File: src/rtl/serial_vartheta_unit_pkg.sv
// Shared definitions for the serial vartheta unit: FSM encoding, default
// geometry and rotation amounts.
package serial_vartheta_unit_pkg;

  typedef enum logic [1:0] {
    StIdle = 2'd0,
    StRot  = 2'd1,
    StDone = 2'd2
  } state_e;

  localparam int unsigned DefBlockSize = 128;
  localparam int unsigned DefPa        = 1;
  localparam int unsigned DefPb        = 3;
  localparam int unsigned DefPc        = 13;

  // A half-block is split into four columns.
  function automatic int unsigned column_size(input int unsigned block_size);
    return block_size / 8;
  endfunction

endpackage

File: src/rtl/swan_col_rotate.sv
// Combinational rotation of one column, index 0 being the MSB; right moves
// index i to i+amt, left moves it to i-amt (both modulo the column width).
module swan_col_rotate
  import serial_vartheta_unit_pkg::*;
#(
  parameter int unsigned COLUMN_SIZE = column_size(DefBlockSize),
  parameter int unsigned MAX_ROT     = COLUMN_SIZE - 1,
  localparam int unsigned AmtW       = (MAX_ROT > 0) ? $clog2(MAX_ROT + 1) : 1
) (
  input  logic [0:COLUMN_SIZE-1] i_col,
  input  logic [AmtW-1:0]        i_amt,
  input  logic                   i_left,
  output logic [0:COLUMN_SIZE-1] o_col
);

  logic [2*COLUMN_SIZE-1:0] w_dbl;
  logic [2*COLUMN_SIZE-1:0] w_shr;
  logic [2*COLUMN_SIZE-1:0] w_shl;

  // Shifting a doubled copy yields the rotation in one half without any bit loss.
  always_comb begin
    w_dbl = {i_col, i_col};
    w_shr = w_dbl >> i_amt;
    w_shl = w_dbl << i_amt;
    if (i_left) begin
      o_col = w_shl[2*COLUMN_SIZE-1:COLUMN_SIZE];
    end else begin
      o_col = w_shr[COLUMN_SIZE-1:0];
    end
  end

endmodule

File: src/rtl/serial_vartheta_unit.sv
// Column-serial vartheta transform: rotates one column per cycle through a
// shared rotator, with a valid/ready handshake on both sides.
module serial_vartheta_unit
  import serial_vartheta_unit_pkg::*;
#(
  parameter int unsigned BLOCK_SIZE   = DefBlockSize,
  parameter int unsigned PA           = DefPa,
  parameter int unsigned PB           = DefPb,
  parameter int unsigned PC           = DefPc,
  localparam int unsigned SIDE_SIZE   = BLOCK_SIZE / 2,
  localparam int unsigned COLUMN_SIZE = column_size(BLOCK_SIZE)
) (
  input  logic                 clk,
  input  logic                 rst,
  input  logic                 in_valid,
  output logic                 in_ready,
  input  logic                 inv,
  input  logic [0:SIDE_SIZE-1] x,
  output logic                 out_valid,
  input  logic                 out_ready,
  output logic [0:SIDE_SIZE-1] y
);

  localparam int unsigned AmtW = (COLUMN_SIZE > 1) ? $clog2(COLUMN_SIZE) : 1;

  if ((BLOCK_SIZE == 0) || ((BLOCK_SIZE % 8) != 0)) begin : g_bad_block_size
    $error("serial_vartheta_unit: BLOCK_SIZE must be a nonzero multiple of 8");
  end
  if ((PA >= COLUMN_SIZE) || (PB >= COLUMN_SIZE) || (PC >= COLUMN_SIZE)) begin : g_bad_rot
    $error("serial_vartheta_unit: rotation amounts must be below COLUMN_SIZE");
  end

  state_e                 r_state;
  state_e                 w_state_d;
  logic [1:0]             r_cnt;
  logic                   r_inv;
  logic [0:SIDE_SIZE-1]   r_work;
  logic [0:SIDE_SIZE-1]   w_rot_work;
  logic [0:COLUMN_SIZE-1] w_cols [4];
  logic [0:COLUMN_SIZE-1] w_col_out;
  logic [AmtW-1:0]        w_amt;
  logic                   w_accept;

  for (genvar g = 0; g < 4; g++) begin : g_col
    assign w_cols[g] = r_work[g*COLUMN_SIZE +: COLUMN_SIZE];
    assign w_rot_work[g*COLUMN_SIZE +: COLUMN_SIZE] =
        (r_cnt == 2'(g)) ? w_col_out : w_cols[g];
  end

  always_comb begin
    w_amt = '0;
    case (r_cnt)
      2'd0:    w_amt = AmtW'(PC);
      2'd1:    w_amt = AmtW'(PB);
      2'd2:    w_amt = AmtW'(PA);
      default: w_amt = '0;
    endcase
  end

  swan_col_rotate #(
    .COLUMN_SIZE (COLUMN_SIZE),
    .MAX_ROT     (COLUMN_SIZE - 1)
  ) u_col_rotate (
    .i_col  (w_cols[r_cnt]),
    .i_amt  (w_amt),
    .i_left (r_inv),
    .o_col  (w_col_out)
  );

  always_comb begin
    in_ready  = 1'b0;
    out_valid = 1'b0;
    w_state_d = r_state;
    case (r_state)
      StIdle: begin
        in_ready = ~rst;
        if (in_valid && !rst) w_state_d = StRot;
      end
      StRot: begin
        if (r_cnt == 2'd3) w_state_d = StDone;
      end
      StDone: begin
        out_valid = 1'b1;
        in_ready  = out_ready & ~rst;
        if (out_ready) w_state_d = in_valid ? StRot : StIdle;
      end
      default: w_state_d = StIdle;
    endcase
  end

  assign w_accept = in_valid & in_ready;
  assign y        = r_work;

  always_ff @(posedge clk) begin
    if (rst) begin
      r_state <= StIdle;
      r_cnt   <= '0;
      r_inv   <= 1'b0;
      r_work  <= '0;
    end else begin
      r_state <= w_state_d;
      if (w_accept) begin
        r_work <= x;
        r_inv  <= inv;
        r_cnt  <= '0;
      end else if (r_state == StRot) begin
        r_work <= w_rot_work;
        r_cnt  <= r_cnt + 2'd1;
      end
    end
  end

endmodule

File: config.mk
export PLATFORM = asap7
export DESIGN_NAME = serial_vartheta_unit
export DESIGN_NICKNAME = d
export VERILOG_FILES = /design/src/rtl/serial_vartheta_unit_pkg.sv /design/src/rtl/swan_col_rotate.sv /design/src/rtl/serial_vartheta_unit.sv
export SDC_FILE = /design/constraint.sdc
export NUM_CORES = 1
export LEC_CHECK = 0
export BUFFER_PORTS_ARGS = -buffer_cell BUFx4_ASAP7_75t_R
export CAP_MARGIN = 40
export CORE_MARGIN = 2.5
export CORE_UTILIZATION = 50
export CORNER = TC
export DETAILED_ROUTE_END_ITERATION = 6
export PLACE_DENSITY = 0.87
export SETUP_SLACK_MARGIN = 5.0
export SLEW_MARGIN = 5
export SYNTH_ARGS = -nofsm -noshare
export SYNTH_HDL_FRONTEND = slang
export SYNTH_SLANG_ARGS = --single-unit
File: constraint.sdc
# times in ps, capacitances in fF
create_clock -name clk -period 680 [get_ports clk]
set_input_delay 136 -clock clk [delete_from_list [all_inputs] [get_ports clk]]
set_output_delay 136 -clock clk [all_outputs]
set_load 1 [all_outputs]
File: asap7_excerpts/config.mk
# Excerpt of asap7/config.mk
# The design's config.mk overrides what is set with ?=.
export DONT_USE_CELLS          = *x1p*_ASAP7* *xp*_ASAP7*
export DONT_USE_CELLS          += SDF* ICG*
export PLACE_DENSITY ?= 0.60
export MIN_ROUTING_LAYER       ?= M2
export MIN_CLK_ROUTING_LAYER   ?= M4
export MAX_ROUTING_LAYER       ?= M7
File: asap7_excerpts/tech.lef
# Excerpt of asap7/lef/asap7_tech_1x_201209.lef
LAYER M1
  TYPE ROUTING ;
  DIRECTION VERTICAL ;
  PITCH 0.036 ;
  WIDTH 0.018 ;
END M1
LAYER M2
  TYPE ROUTING ;
  DIRECTION HORIZONTAL ;
  WIDTH 0.018 ;
  PITCH 0.045 0.036 ;
END M2
LAYER M3
  TYPE ROUTING ;
  DIRECTION VERTICAL ;
  PITCH 0.036 ;
  WIDTH 0.018 ;
END M3
LAYER M4
  TYPE ROUTING ;
  DIRECTION HORIZONTAL ;
  PITCH 0.048 ;
  WIDTH 0.024 ;
END M4
LAYER M5
  TYPE ROUTING ;
  DIRECTION VERTICAL ;
  PITCH 0.048 ;
  WIDTH 0.024 ;
END M5
LAYER M6
  TYPE ROUTING ;
  DIRECTION HORIZONTAL ;
  PITCH 0.064 ;
  WIDTH 0.032 ;
END M6
LAYER M7
  TYPE ROUTING ;
  DIRECTION VERTICAL ;
  PITCH 0.064 ;
  WIDTH 0.032 ;
  TYPE ROUTING ;
  DIRECTION VERTICAL ;
END M7
# Excerpt of asap7/lef/asap7sc7p5t_28_R_1x_220121a.lef
SITE asap7sc7p5t
  CLASS CORE ;
  SIZE 0.054 BY 0.270 ;
END asap7sc7p5t
File: asap7_excerpts/setRC.tcl
# Excerpt of asap7/setRC.tcl
# kohm/um and fF/um, for estimates until the routed wires are extracted.
set_layer_rc -layer M2 -resistance 4.62311E-02 -capacitance 1.84542E-01
set_layer_rc -layer M3 -resistance 3.63251E-02 -capacitance 1.53955E-01
set_layer_rc -layer M4 -resistance 2.03083E-02 -capacitance 1.89434E-01
set_layer_rc -layer M5 -resistance 1.93005E-02 -capacitance 1.71593E-01
set_layer_rc -layer M6 -resistance 1.18619E-02 -capacitance 1.76146E-01
set_layer_rc -layer M7 -resistance 1.25311E-02 -capacitance 1.47030E-01
set_wire_rc -signal -resistance 3.23151E-02 -capacitance 1.73323E-01
set_wire_rc -clock -resistance 5.13971E-02 -capacitance 1.44549E-01
File: asap7_excerpts/cells.lib
/* An excerpt, not the whole library; the values are those that the flow read. Cells: for some kinds
   of gate, the type with the most total area after synthesis (run 1). It also covers part of the
   worst setup path after synthesis (run 1). Some of that path's arcs have their delay table, with
   only the index points near the path's slews and loads. Units and nominal conditions, the same in
   each file, are given once. Everything else is left out. */
/* asap7/lib/NLDM/asap7sc7p5t_AO_RVT_TT_nldm_211120.lib.gz */
library (asap7sc7p5t_AO_RVT_TT_nldm_211120) {
  delay_model : table_lookup;
  capacitive_load_unit (1,ff);
  leakage_power_unit : "1pW";
  time_unit : "1ps";
  voltage_unit : "1V";
  nom_temperature : 25;
  nom_voltage : 0.7;
  operating_conditions (PVT_0P7V_25C) {
    process : 1;
    temperature : 25;
    voltage : 0.7;
  }
  cell (AOI22x1_ASAP7_75t_R) {
    area : 0.1458;
    leakage_power () {
      value : 176.342;
    }
    pin (Y) {
      direction : output;
      function : "(!A1 * !B1) + (!A1 * !B2) + (!A2 * !B1) + (!A2 * !B2)";
    }
    pin (A1) {
      direction : input;
      capacitance : 1.07125;
    }
    pin (A2) {
      direction : input;
      capacitance : 1.20547;
    }
    pin (B1) {
      direction : input;
      capacitance : 0.977455;
    }
    pin (B2) {
      direction : input;
      capacitance : 1.12135;
    }
  }
}
/* asap7/lib/NLDM/asap7sc7p5t_INVBUF_RVT_TT_nldm_220122.lib.gz */
library (asap7sc7p5t_INVBUF_RVT_TT_nldm_211120) {
  lu_table_template (delay_template_7x7_x1) {
    variable_1 : input_net_transition;
    variable_2 : total_output_net_capacitance;
  }
  cell (BUFx2_ASAP7_75t_R) {
    area : 0.0729;
    pin (Y) {
      direction : output;
      function : "A";
      timing () {
        related_pin : "A";
        timing_sense : positive_unate;
        timing_type : combinational;
        cell_rise (delay_template_7x7_x1) {
          index_1 ("10, 20, 40, 80");
          index_2 ("2.88, 5.76, 11.52, 23.04");
          values ( \
            "22.2233, 28.3809, 39.8884, 62.7182", \
            "25.515, 31.5351, 43.0399, 65.9169", \
            "31.04, 37.1229, 48.6769, 71.4952", \
            "38.488, 44.615, 56.2311, 79.1033" \
          );
        }
      }
    }
    pin (A) {
      direction : input;
      capacitance : 0.534279;
    }
  }
  cell (INVx1_ASAP7_75t_R) {
    area : 0.04374;
    pin (Y) {
      direction : output;
      function : "!A";
      timing () {
        related_pin : "A";
        timing_sense : negative_unate;
        timing_type : combinational;
        cell_rise (delay_template_7x7_x1) {
          index_1 ("5, 10, 20");
          index_2 ("2.88, 5.76");
          values ( \
            "15.5755, 26.9756", \
            "17.3129, 28.738", \
            "21.1646, 32.4575" \
          );
        }
      }
    }
    pin (A) {
      direction : input;
      capacitance : 0.619928;
    }
  }
}
/* asap7/lib/NLDM/asap7sc7p5t_OA_RVT_TT_nldm_211120.lib.gz */
library (asap7sc7p5t_OA_RVT_TT_nldm_211120) {
  cell (OA21x2_ASAP7_75t_R) {
    area : 0.10206;
    leakage_power () {
      value : 177.822;
    }
    pin (Y) {
      direction : output;
      function : "(A1 * B) + (A2 * B)";
    }
    pin (A1) {
      direction : input;
      capacitance : 0.554684;
    }
    pin (A2) {
      direction : input;
      capacitance : 0.584891;
    }
    pin (B) {
      direction : input;
      capacitance : 0.572654;
    }
  }
}
/* asap7/lib/NLDM/asap7sc7p5t_SEQ_RVT_TT_nldm_220123.lib */
library (asap7sc7p5t_SEQ_RVT_TT_nldm_220123) {
  cell (DFFHQNx1_ASAP7_75t_R) {
    area : 0.2916;
    leakage_power () {
      value : 229.737;
    }
    pin (QN) {
      direction : output;
      function : "IQN";
    }
    pin (CLK) {
      direction : input;
      capacitance : 0.474736;
    }
    pin (D) {
      direction : input;
      capacitance : 0.558822;
    }
    ff (IQN,IQNN) {
      clocked_on : "CLK";
      next_state : "!D";
    }
  }
}
/* asap7/lib/NLDM/asap7sc7p5t_SIMPLE_RVT_TT_nldm_211120.lib.gz */
library (asap7sc7p5t_SIMPLE_RVT_TT_nldm_211120) {
  lu_table_template (delay_template_7x7_x1) {
    variable_1 : input_net_transition;
    variable_2 : total_output_net_capacitance;
  }
  cell (AND2x2_ASAP7_75t_R) {
    area : 0.08748;
    pin (Y) {
      direction : output;
      function : "(A * B)";
      timing () {
        related_pin : "A";
        timing_sense : positive_unate;
        timing_type : combinational;
        cell_rise (delay_template_7x7_x1) {
          index_1 ("20, 40");
          index_2 ("1.44, 2.88");
          values ( \
            "23.1758, 26.7769", \
            "27.0086, 30.6699" \
          );
        }
      }
    }
    pin (A) {
      direction : input;
      capacitance : 0.483326;
    }
    pin (B) {
      direction : input;
      capacitance : 0.526322;
    }
  }
}
# The excerpt's cells in the synthesized netlist (run 1)
[synth_cells_by_type] cell_type="DFFHQNx1" count=69 area_um2=20.120
[synth_cells_by_type] cell_type="OA21x2" count=64 area_um2=6.532
[synth_cells_by_type] cell_type="AOI22x1" count=23 area_um2=3.353
[synth_cells_by_type] cell_type="INVx1" count=76 area_um2=3.324
[synth_cells_by_type] cell_type="BUFx2" count=25 area_um2=1.822
[synth_cells_by_type] cell_type="AND2x2" count=19 area_um2=1.662
[synth_cells_by_type] cell_type="types not in the excerpt (36)" count=272 area_um2=31.712
[synth_cells_by_type] cell_type="total" count=548 area_um2=68.526

# Worst setup path after synthesis (run 1), arc by arc
# Ideal clock, no wire load.
[synth_launch] kind="input-to-output" input_arrival_ps=136.0
[synth_arcs] cell_type="INVx1" arc="A -> Y" edge_in_out="fall -> rise" input_transition_ps=0.0 output_load_fF=4.48 cell_delay_ps=20.2
[synth_arcs] cell_type="BUFx2" arc="A -> Y" edge_in_out="rise -> rise" input_transition_ps=41.2 output_load_fF=6.26 cell_delay_ps=38.4
[synth_arcs] cell_type="BUFx2" arc="A -> Y" edge_in_out="rise -> rise" input_transition_ps=31.6 output_load_fF=5.08 cell_delay_ps=33.3
[synth_arcs] cell_type="AND2x2" arc="A -> Y" edge_in_out="rise -> rise" input_transition_ps=26.4 output_load_fF=1.00 cell_delay_ps=23.3
[synth_capture] t_arrival_ps=251.2 required_time_ps=544.0 slack_ps=292.8

==> results of run 1 <==
## metrics by stage
| step | instances | setup slack, ps | hold slack, ps | power, uW | utilization |
|---|---|---|---|---|---|
| 3_5_place_dp | 726 | 194.2 | 72.45 | 269.1 | 0.6087 |
| 5_1_grt | 741 | 209.0 | 75.05 | 350.0 | 0.6196 |
| 6_report | 741 | 211.6 | 72.59 | 342.6 | 0.6196 |
| 2_1_floorplan | 548 | 292.8 | 69.25 | 235.9 | - |
| 4_1_cts | 741 | 216.3 | 72.63 | 340.4 | 0.6196 |
| 3_3_place_gp | 726 | 198.2 | 71.27 | 267.6 | 0.6087 |
## worst max-delay path: cells and delay by family
family / cells / cell delay [ps]
buf+inv: 3 / 146
simple gates: 1 / 39
## cell type report
type                       count  area share
timing repair buffer         138      0.1719
sequential                    69      0.2457
clock inverter                 1   0.0008895
multi-input combinational    358      0.4933
clock buffer                  14     0.01672
inverter                      77     0.04163
tap                           84     0.02989
## per-layer routing
layer / up-vias / track usage / routed length, um
M1: 2176 / - / -
M2: 3220 / 0.1840 / 664
M3: 686 / 0.1811 / 1019
M4: 130 / 0.04893 / 396
M5: 4 / 0.04089 / 155
M6: 0 / 0 / 1
M7: - / 0 / 0
## power groups by stage
stage                     logic (uW)  registers [uW]  clock network [uW]
after floorplan                 93.3             143                   0
after global placement           120             147                   0
after detailed placement         122             148                   0
after CTS                        122             143                75.6
after global routing             127             143                79.6
final                            123             143                76.4
## cells by family (layout without fill, tap and decap cells)
logic type	count (synthesis)	in the layout	share of synthesized area
AND/OR/NAND/NOR	127	127	0.1738
flip-flops	69	69	0.2936
AO/OA/AOI/OAI	230	230	0.4138
XOR/XNOR	1	1	0.002340
buffers and inverters	121	230	0.1164
## cell usage after synthesis (all sizes together) (14+ instances only)
cell	number
AO32	18
BUF	44
AND2	25
AND3	19
OAI22	30
NAND2	35
OA211	28
AO21	30
INV	77
DFFHQN	69
OR2	14
OA21	64
AOI22	23
## sequential cells by signal (all words and copies together), names as in the netlist
signal	count
y	64
r_cnt	2
r_state	2
r_inv	1
## worst paths after layout
kind	to	slack (ps)
hold reg to reg	y[55]$_SDFFE_PP0P_	73
hold / removal	y[55]$_SDFFE_PP0P_	73
setup reg to reg	y[51]$_SDFFE_PP0P_	224
setup / recovery	in_ready	212
==> flow_summary.yaml, run 1 <==
global_route:
  grt_overflow: 0
  grt_max_degree: 41
  grtUsageTotal: 0.09305
  grt_pass1_vias: 5585
  grt_pass1_wl_mm: 3.246
logic_synthesis:
  ys_top_cells_by_area: "DFFHQNx1, OA21x2, OAI22x1"
  syn_nets: 617
  yosysUniqueCellTypes: 42
  syn_area_um2: 68.53
  synth_top_cell_by_area: "DFFHQNx1"
  ys_seq_elements: 69
  synth_top_area_share: 0.2936
  syn_area_per_cell_um2: 0.1250
  ys_seq_area_frac: 0.2936
  synthCells: 548
  synthArstFlopShare: 0
  yosys_warnings: 1
  synth-main-ff-cell: "DFFHQNx1"
status:
  outcome: "finished, final reports clean"
floorplan:
  dieWidth_um: 16.71
  floorplan.initialDensity: 0.5181
  io_pins: 135
  fp-row-count: 42
  core_area_um2: 132.3
  dieArea_um2: 279.1
  die_height_um: 16.71
layout:
  layout_commonest_cell: "BUFx4"
  layout-drive-gt1-share: 0.4764
  final_area_um2: 81.95
  n_antenna_cell: 0
  fin_nets: 722
  fillers: 685
  regArea_um2: 20.14
  mostFrequentLayoutCells: "BUFx4, INVx1, DFFHQNx1, OA21x2, NAND2x1"
  area_growth_pct: 19.60
  multi_input_area_um2: 40.43
setup_path:
  cp-start-kind: "input port"
  required_ps: 544
  arrival_ps: 332
  r2r_start: "r_cnt[1]$_SDFFE_PP0P_"
  slowest_delay_ps: 62
  r2r_cells: 5
  end_kind: "output port"
  cp_common_cell: "BUFx4"
  cp-startpoint: "rst"
  path_cells: "BUFx4 > INVx1 > AND2x2 > BUFx4"
  path_class: "in2out"
  cp_slowest_cell: "INVx1"
  cp_max_fo: 40
timing:
  min_period_ps: 468.4
  slew_violations: 0
  final.period_utilization: 0.6889
  setup_tns_ps: 0
  finalHoldViolCount: 0
  fmax_mhz: 2135
  rsz0062_at_grt: "false"
  slew_headroom: 0.4038
  worstMarginPinSlew_ps: 190.8
  clock-skew-final_ps: 4.347
  setup_viol_count_final: 0
power:
  comb_power_share: 0.360
  p_sw_uw: 113.7
  pwr-share-clk: 0.223
  p_int_uw: 228.8
  sequentialPowerShare: 0.417
  p_per_area_mw_per_mm2: 4181
  leakage_uw: 0.07899
  ir_worst_vdd_uv: 1485
  swShare: 0.3320
clock_network:
  cts_setup_buffers: 0
  ctsHoldBuffers: 0
  cts_root_buf: "BUFx4"
  htreeDepth: 3
  clock_latency_ps: 64
  cts_inserted_buffers: 9
  cts-resized-gates: 0
  cts_sinks: 69
  max-clock-path-buffers: 2
  cts_tree: "done"
  path_clk_slew_ps: 20
placed_design:
  placed_area_um2: 80.51
  io_buffers: 134
  hpwlAfterDp_mm: 1.761
  routabilityCongestion: 0.6699
worst_hold_path:
  min_from: "y[55]$_SDFFE_PP0P_"
  min_path_cells: 3
  holdCritPathClass: "reg2reg"
detailed_routing:
  ant_nets: 0
  drc_errors: 0
  vias: 6216
  initialDrtViolationCount: 143
  firstDrtPassIters: 4
  detail_route.wl_per_cell_um: 3.019
  wl_mm: 2.237
  vias_per_cell: 8.389
job:
  cap_violations: 0
(Power assumes the default switching activity.)
==> inputs of run 2 (changes only) <==
- PLACE_DENSITY: 0.87 -> 0.9
- clock period: 680 -> 380 ps (I/O delays scaled with it)
==> run 2 against run 1 <==
  * Cell count increased by 1.3%
  * Cell area increased by 1.2%
  * Largest cell class unchanged
  * Highest routed layer is now M7
  * Non-clock buffer count increased by 9
==> flow_summary.yaml, run 2 (same netlist as run 1, synthesis figures left out) <==
floorplan:
  io_pins: 135
  fp-row-count: 42
  floorplan.initialDensity: 0.5181
  die_height_um: 16.71
  core_area_um2: 132.3
  dieArea_um2: 279.1
  dieWidth_um: 16.71
setup_path:
  r2r_start: "r_cnt[0]$_SDFFE_PP0P_"
  cp_max_fo: 63
  cp_top_family: "simple AND/OR/NAND/NOR gates"
  end_kind: "flip-flop"
  r2r_cells: 7
  reg2reg_to: "y[11]$_SDFFE_PP0P_"
  cp_slowest_cell: "DFFHQNx2"
  cp-start-kind: "flip-flop"
  path_class: "reg2reg"
  arrival_ps: 383
  critPathBufInv: 2
  path_cells: "BUFx6f > NAND2x2 > OR3x1 > BUFx3 > AND3x1 > AOI21x1 > OAI22x1"
  reg2reg_slack_ps: 46
  slowest_delay_ps: 71
  required_ps: 429
timing:
  fmax_mhz: 2992
  slew_violations: 0
  setup_tns_ps: 0
  rsz0062_at_grt: "false"
  setup_viol_count_final: 0
  finalHoldViolCount: 0
  clock-skew-final_ps: 4.693
  whs_ps: 32.72
  slew_headroom: 0.5254
  final.period_utilization: 0.8797
  worstMarginPinSlew_ps: 151.9
  min_period_ps: 334.3
clock_network:
  ctsHoldBuffers: 0
  clock_latency_ps: 65
  max-clock-path-buffers: 2
  htreeDepth: 3
  cts-resized-gates: 0
  cts_root_buf: "BUFx4"
  path_clk_slew_ps: 23
  cts_sinks: 69
  cts_inserted_buffers: 9
  cts_setup_buffers: 0
  cts_tree: "done"
layout:
  n_antenna_cell: 0
  fin_nets: 731
  fin_util: 0.6271
  final_area_um2: 82.95
  layout-drive-gt1-share: 0.4843
  mostFrequentLayoutCells: "BUFx4, INVx1, DFFHQNx1, OA21x2, NAND2x1"
  layout_commonest_cell: "BUFx4"
  final_cell_count_no_fill: 751
  largest_reg_flops: 64
  area_growth_pct: 21.04
  fillers: 671
detailed_routing:
  firstDrtPassIters: 4
  vias_per_cell: 8.276
  initialDrtViolationCount: 201
  detail_route.wl_per_cell_um: 2.936
  ant_nets: 0
  wl_mm: 2.205
  vias: 6215
  drc_errors: 0
worst_hold_path:
  holdCritPathClass: "in2reg"
  holdPathEnd: "y[54]$_SDFFE_PP0P_"
  min_from: "rst"
  min_path_cells: 2
power:
  leakage_uw: 0.08059
  p_sw_uw: 202.3
  comb_power_share: 0.362
  swShare: 0.3233
  sequentialPowerShare: 0.401
  ir_worst_vdd_uv: 2997
  p_int_uw: 423.5
  pwr-share-clk: 0.237
  p_per_area_mw_per_mm2: 7546
global_route:
  grt_pass1_vias: 5544
  grtUsageTotal: 0.09216
  grt_max_degree: 64
  grt_pass1_wl_mm: 3.217
  grt_overflow: 0
placed_design:
  dpl.cell_count: 735
  io_buffers: 134
  placed_area_um2: 81.30
  hpwlAfterDp_mm: 1.759
  routabilityCongestion: 0.6493
status:
  outcome: "finished, final reports clean"
job:
  cap_violations: 0
run 2: cell count changes in the layout (fill, tap and decap cells not counted):
| cell | change |
|---|---|
| BUFx2 | +1 |
| BUFx10 | +1 |
| BUFx3 | +9 |
| INVx3 | -1 |
run 2: power by group through the flow:
stage,combinational [uW],clock [uW],sequential [uW]
floorplan,167,0,255
global placement,222,0,259
detailed placement,224,0,259
CTS,225,147,251
global route,234,154,251
finish,227,148,251
run 2: area by class of cell:
class	count	area [um^2]	area share
Timing Repair Buffer	147	14.87	0.1793
Multi-Input combinational cell	358	40.43	0.4874
Sequential cell	69	20.14	0.2427
Inverter	77	3.412	0.04113
Clock buffer	16	1.648	0.01986
Tap cell	84	2.449	0.02953
run 2: metal layers:
metal	vias to the layer above	part of all wire	global-route usage	wire length (um)
M4	137	0.19	0.04977	414
M2	3181	0.29	0.1886	649
M5	4	0.062	0.03357	136
M1	2195	-	-	-
M7	-	0.00091	0	2
M3	696	0.45	0.1779	1001
M6	2	0	0	0
run 2: how the worst max path moves through the flow:
stage,slack (ps),start,endpoint,cells past startpoint
after floorplan,113,rst,in_ready,4
after global placement,60,in_valid,y[57]$_SDFFE_PP0P_,7
after detailed placement,59,in_valid,y[57]$_SDFFE_PP0P_,7
after CTS,62,r_cnt[0]$_SDFFE_PP0P_,y[11]$_SDFFE_PP0P_,7
after global routing,42,r_cnt[0]$_SDFFE_PP0P_,y[11]$_SDFFE_PP0P_,7
final,46,r_cnt[0]$_SDFFE_PP0P_,y[11]$_SDFFE_PP0P_,7
run 2: stage by stage:
step | total power, uW | worst slack [ps]
detailed placement | 483.1 | 59.25
floorplan | 422.1 | 112.8
finish | 625.9 | 45.73
global route | 639.5 | 41.68
CTS | 622.1 | 62.18
global placement | 480.8 | 60.17
==> inputs of run 3 (changes only) <==
- CORE_UTILIZATION: 50 -> 34
- MAX_ROUTING_LAYER: not set -> M5
- PLACE_DENSITY: 0.9 -> 0.69
==> run 3 against run 2 <==
  * Combinational power is essentially flat
  * First-iteration DRC count shrank 3.5%
  * Register-to-register slack gained 9 ps
  * Cell count grew 2.3%
  * Clock skew grew 1.5 ps
  * Cell area grew 0.76%
  * Clock power grew 4%
  * Fmax grew 2.8%
  * Global-route usage grew 0.54 points
  * Utilization shrank 20 points
  * Via count shrank 1.6%
  * Hold slack lost 1.8 ps
  * Critical path type unchanged
  * Highest routed layer is now M5
==> flow_summary.yaml, run 3 (same netlist as run 1, synthesis figures left out) <==
status:
  outcome: "finished, final reports clean"
layout:
  n_antenna_cell: 0
  largest_reg_flops: 64
  mostFrequentLayoutCells: "BUFx4, INVx1, DFFHQNx1, OA21x2, NAND2x1"
  layout-drive-gt1-share: 0.4835
  layout_commonest_cell: "BUFx4"
  fin_nets: 731
  area_growth_pct: 21.96
detailed_routing:
  initialDrtViolationCount: 194
  drc_errors: 0
  ant_nets: 0
  vias_per_cell: 7.964
  firstDrtPassIters: 5
  wl_mm: 2.376
  vias: 6116
  detail_route.wl_per_cell_um: 3.094
timing:
  final.period_utilization: 0.8553
  rsz0062_at_grt: "false"
  min_period_ps: 325.0
  worstMarginPinSlew_ps: 153.2
  slew_violations: 0
  finalHoldViolCount: 0
  fmax_mhz: 3077
  clock-skew-final_ps: 6.170
  setup_tns_ps: 0
  slew_headroom: 0.5214
  setup_viol_count_final: 0
floorplan:
  core_area_um2: 194.8
  floorplan.initialDensity: 0.3517
  fp-row-count: 51
  die_height_um: 19.20
  io_pins: 135
  dieArea_um2: 368.5
  dieWidth_um: 19.20
placed_design:
  hpwlAfterDp_mm: 1.926
  routabilityCongestion: 0.6949
  io_buffers: 134
setup_path:
  cp-start-kind: "flip-flop"
  path_class: "reg2reg"
  end_kind: "flip-flop"
  cp_max_fo: 13
  arrival_ps: 372
  required_ps: 427
  r2r_start: "r_cnt[1]$_SDFFE_PP0P_"
  cp-startpoint: "r_cnt[1]$_SDFFE_PP0P_"
clock_network:
  cts_tree: "done"
  cts_sinks: 69
  cts_setup_buffers: 0
  max-clock-path-buffers: 2
  path_clk_slew_ps: 24
  cts_root_buf: "BUFx4"
  htreeDepth: 3
  cts_inserted_buffers: 9
  clock_latency_ps: 66
  ctsHoldBuffers: 0
  cts-resized-gates: 0
worst_hold_path:
  holdCritPathClass: "in2reg"
  min_from: "rst"
global_route:
  grt_pass1_wl_mm: 3.376
  grt_overflow: 0
  grtUsageTotal: 0.09759
  grt_max_degree: 45
  grt_pass1_vias: 5541
power:
  leakage_uw: 0.08096
  p_per_area_mw_per_mm2: 7568
  fin_total_pwr_uw: 632.4
  ir_worst_vdd_uv: 1751
job:
  cap_violations: 0
==> run 3: layout make-up <==
type                    count  area [um^2]
flip-flops and latches     69        20.14
inverters                  77        3.412
fillers                  1011        111.2
repair buffers            147        14.93
multi-input cells         358        40.43
clock inverters             2       0.1750
clock buffers              13        1.516
well taps                 102        2.974
==> run 3: path summary, 6_finish.rpt <==
kind / depth (start not counted) / end / slack, ps
max: 6 / y[49]$_SDFFE_PP0P_ / 55
min: 2 / y[47]$_SDFFE_PP0P_ / 31
max reg2reg: 6 / y[49]$_SDFFE_PP0P_ / 55
min reg2reg: 2 / y[56]$_SDFFE_PP0P_ / 73
==> run 3: routing by layer <==
layer | track usage | up-vias | wire length, um
M1 | - | 2194 | -
M2 | 0.1559 | 3242 | 815
M3 | 0.1523 | 567 | 1133
M4 | 0.03295 | 113 | 308
M5 | 0.02305 | 0 | 119
M6 | - | 0 | 0
M7 | - | - | 0
==> run 3: per-stage QoR <==
stage | cells | util | cell area [um^2] | worst slack, ps | hold slack (ps)
global placement | 753 | 0.4203 | 81.88 | 66.43 | 71.92
detailed placement | 753 | 0.4203 | 81.88 | 61.78 | 73.12
floorplan | 548 | - | 68.53 | 112.8 | 69.25
finish | 768 | 0.4290 | 83.57 | 54.99 | 30.94
global route | 768 | 0.4290 | 83.57 | 50.78 | 27.99
CTS | 768 | 0.4290 | 83.57 | 61.94 | 31.20
==> run 3: critical path, cell delays in order (launching register included) <==
cell	delay, ps
DFFHQNx1	83
INVx1	50
BUFx3	43
OA211x2	44
OR3x1	30
AO21x2	36
OAI22x1	17
==> run 3: report_power, final <==
| part | internal, uW | switching, uW |
|---|---|---|
| registers | 236 | 14.8 |
| clock network | 74.4 | 79.1 |
| logic | 114 | 114 |
| total | 425 | 208 |
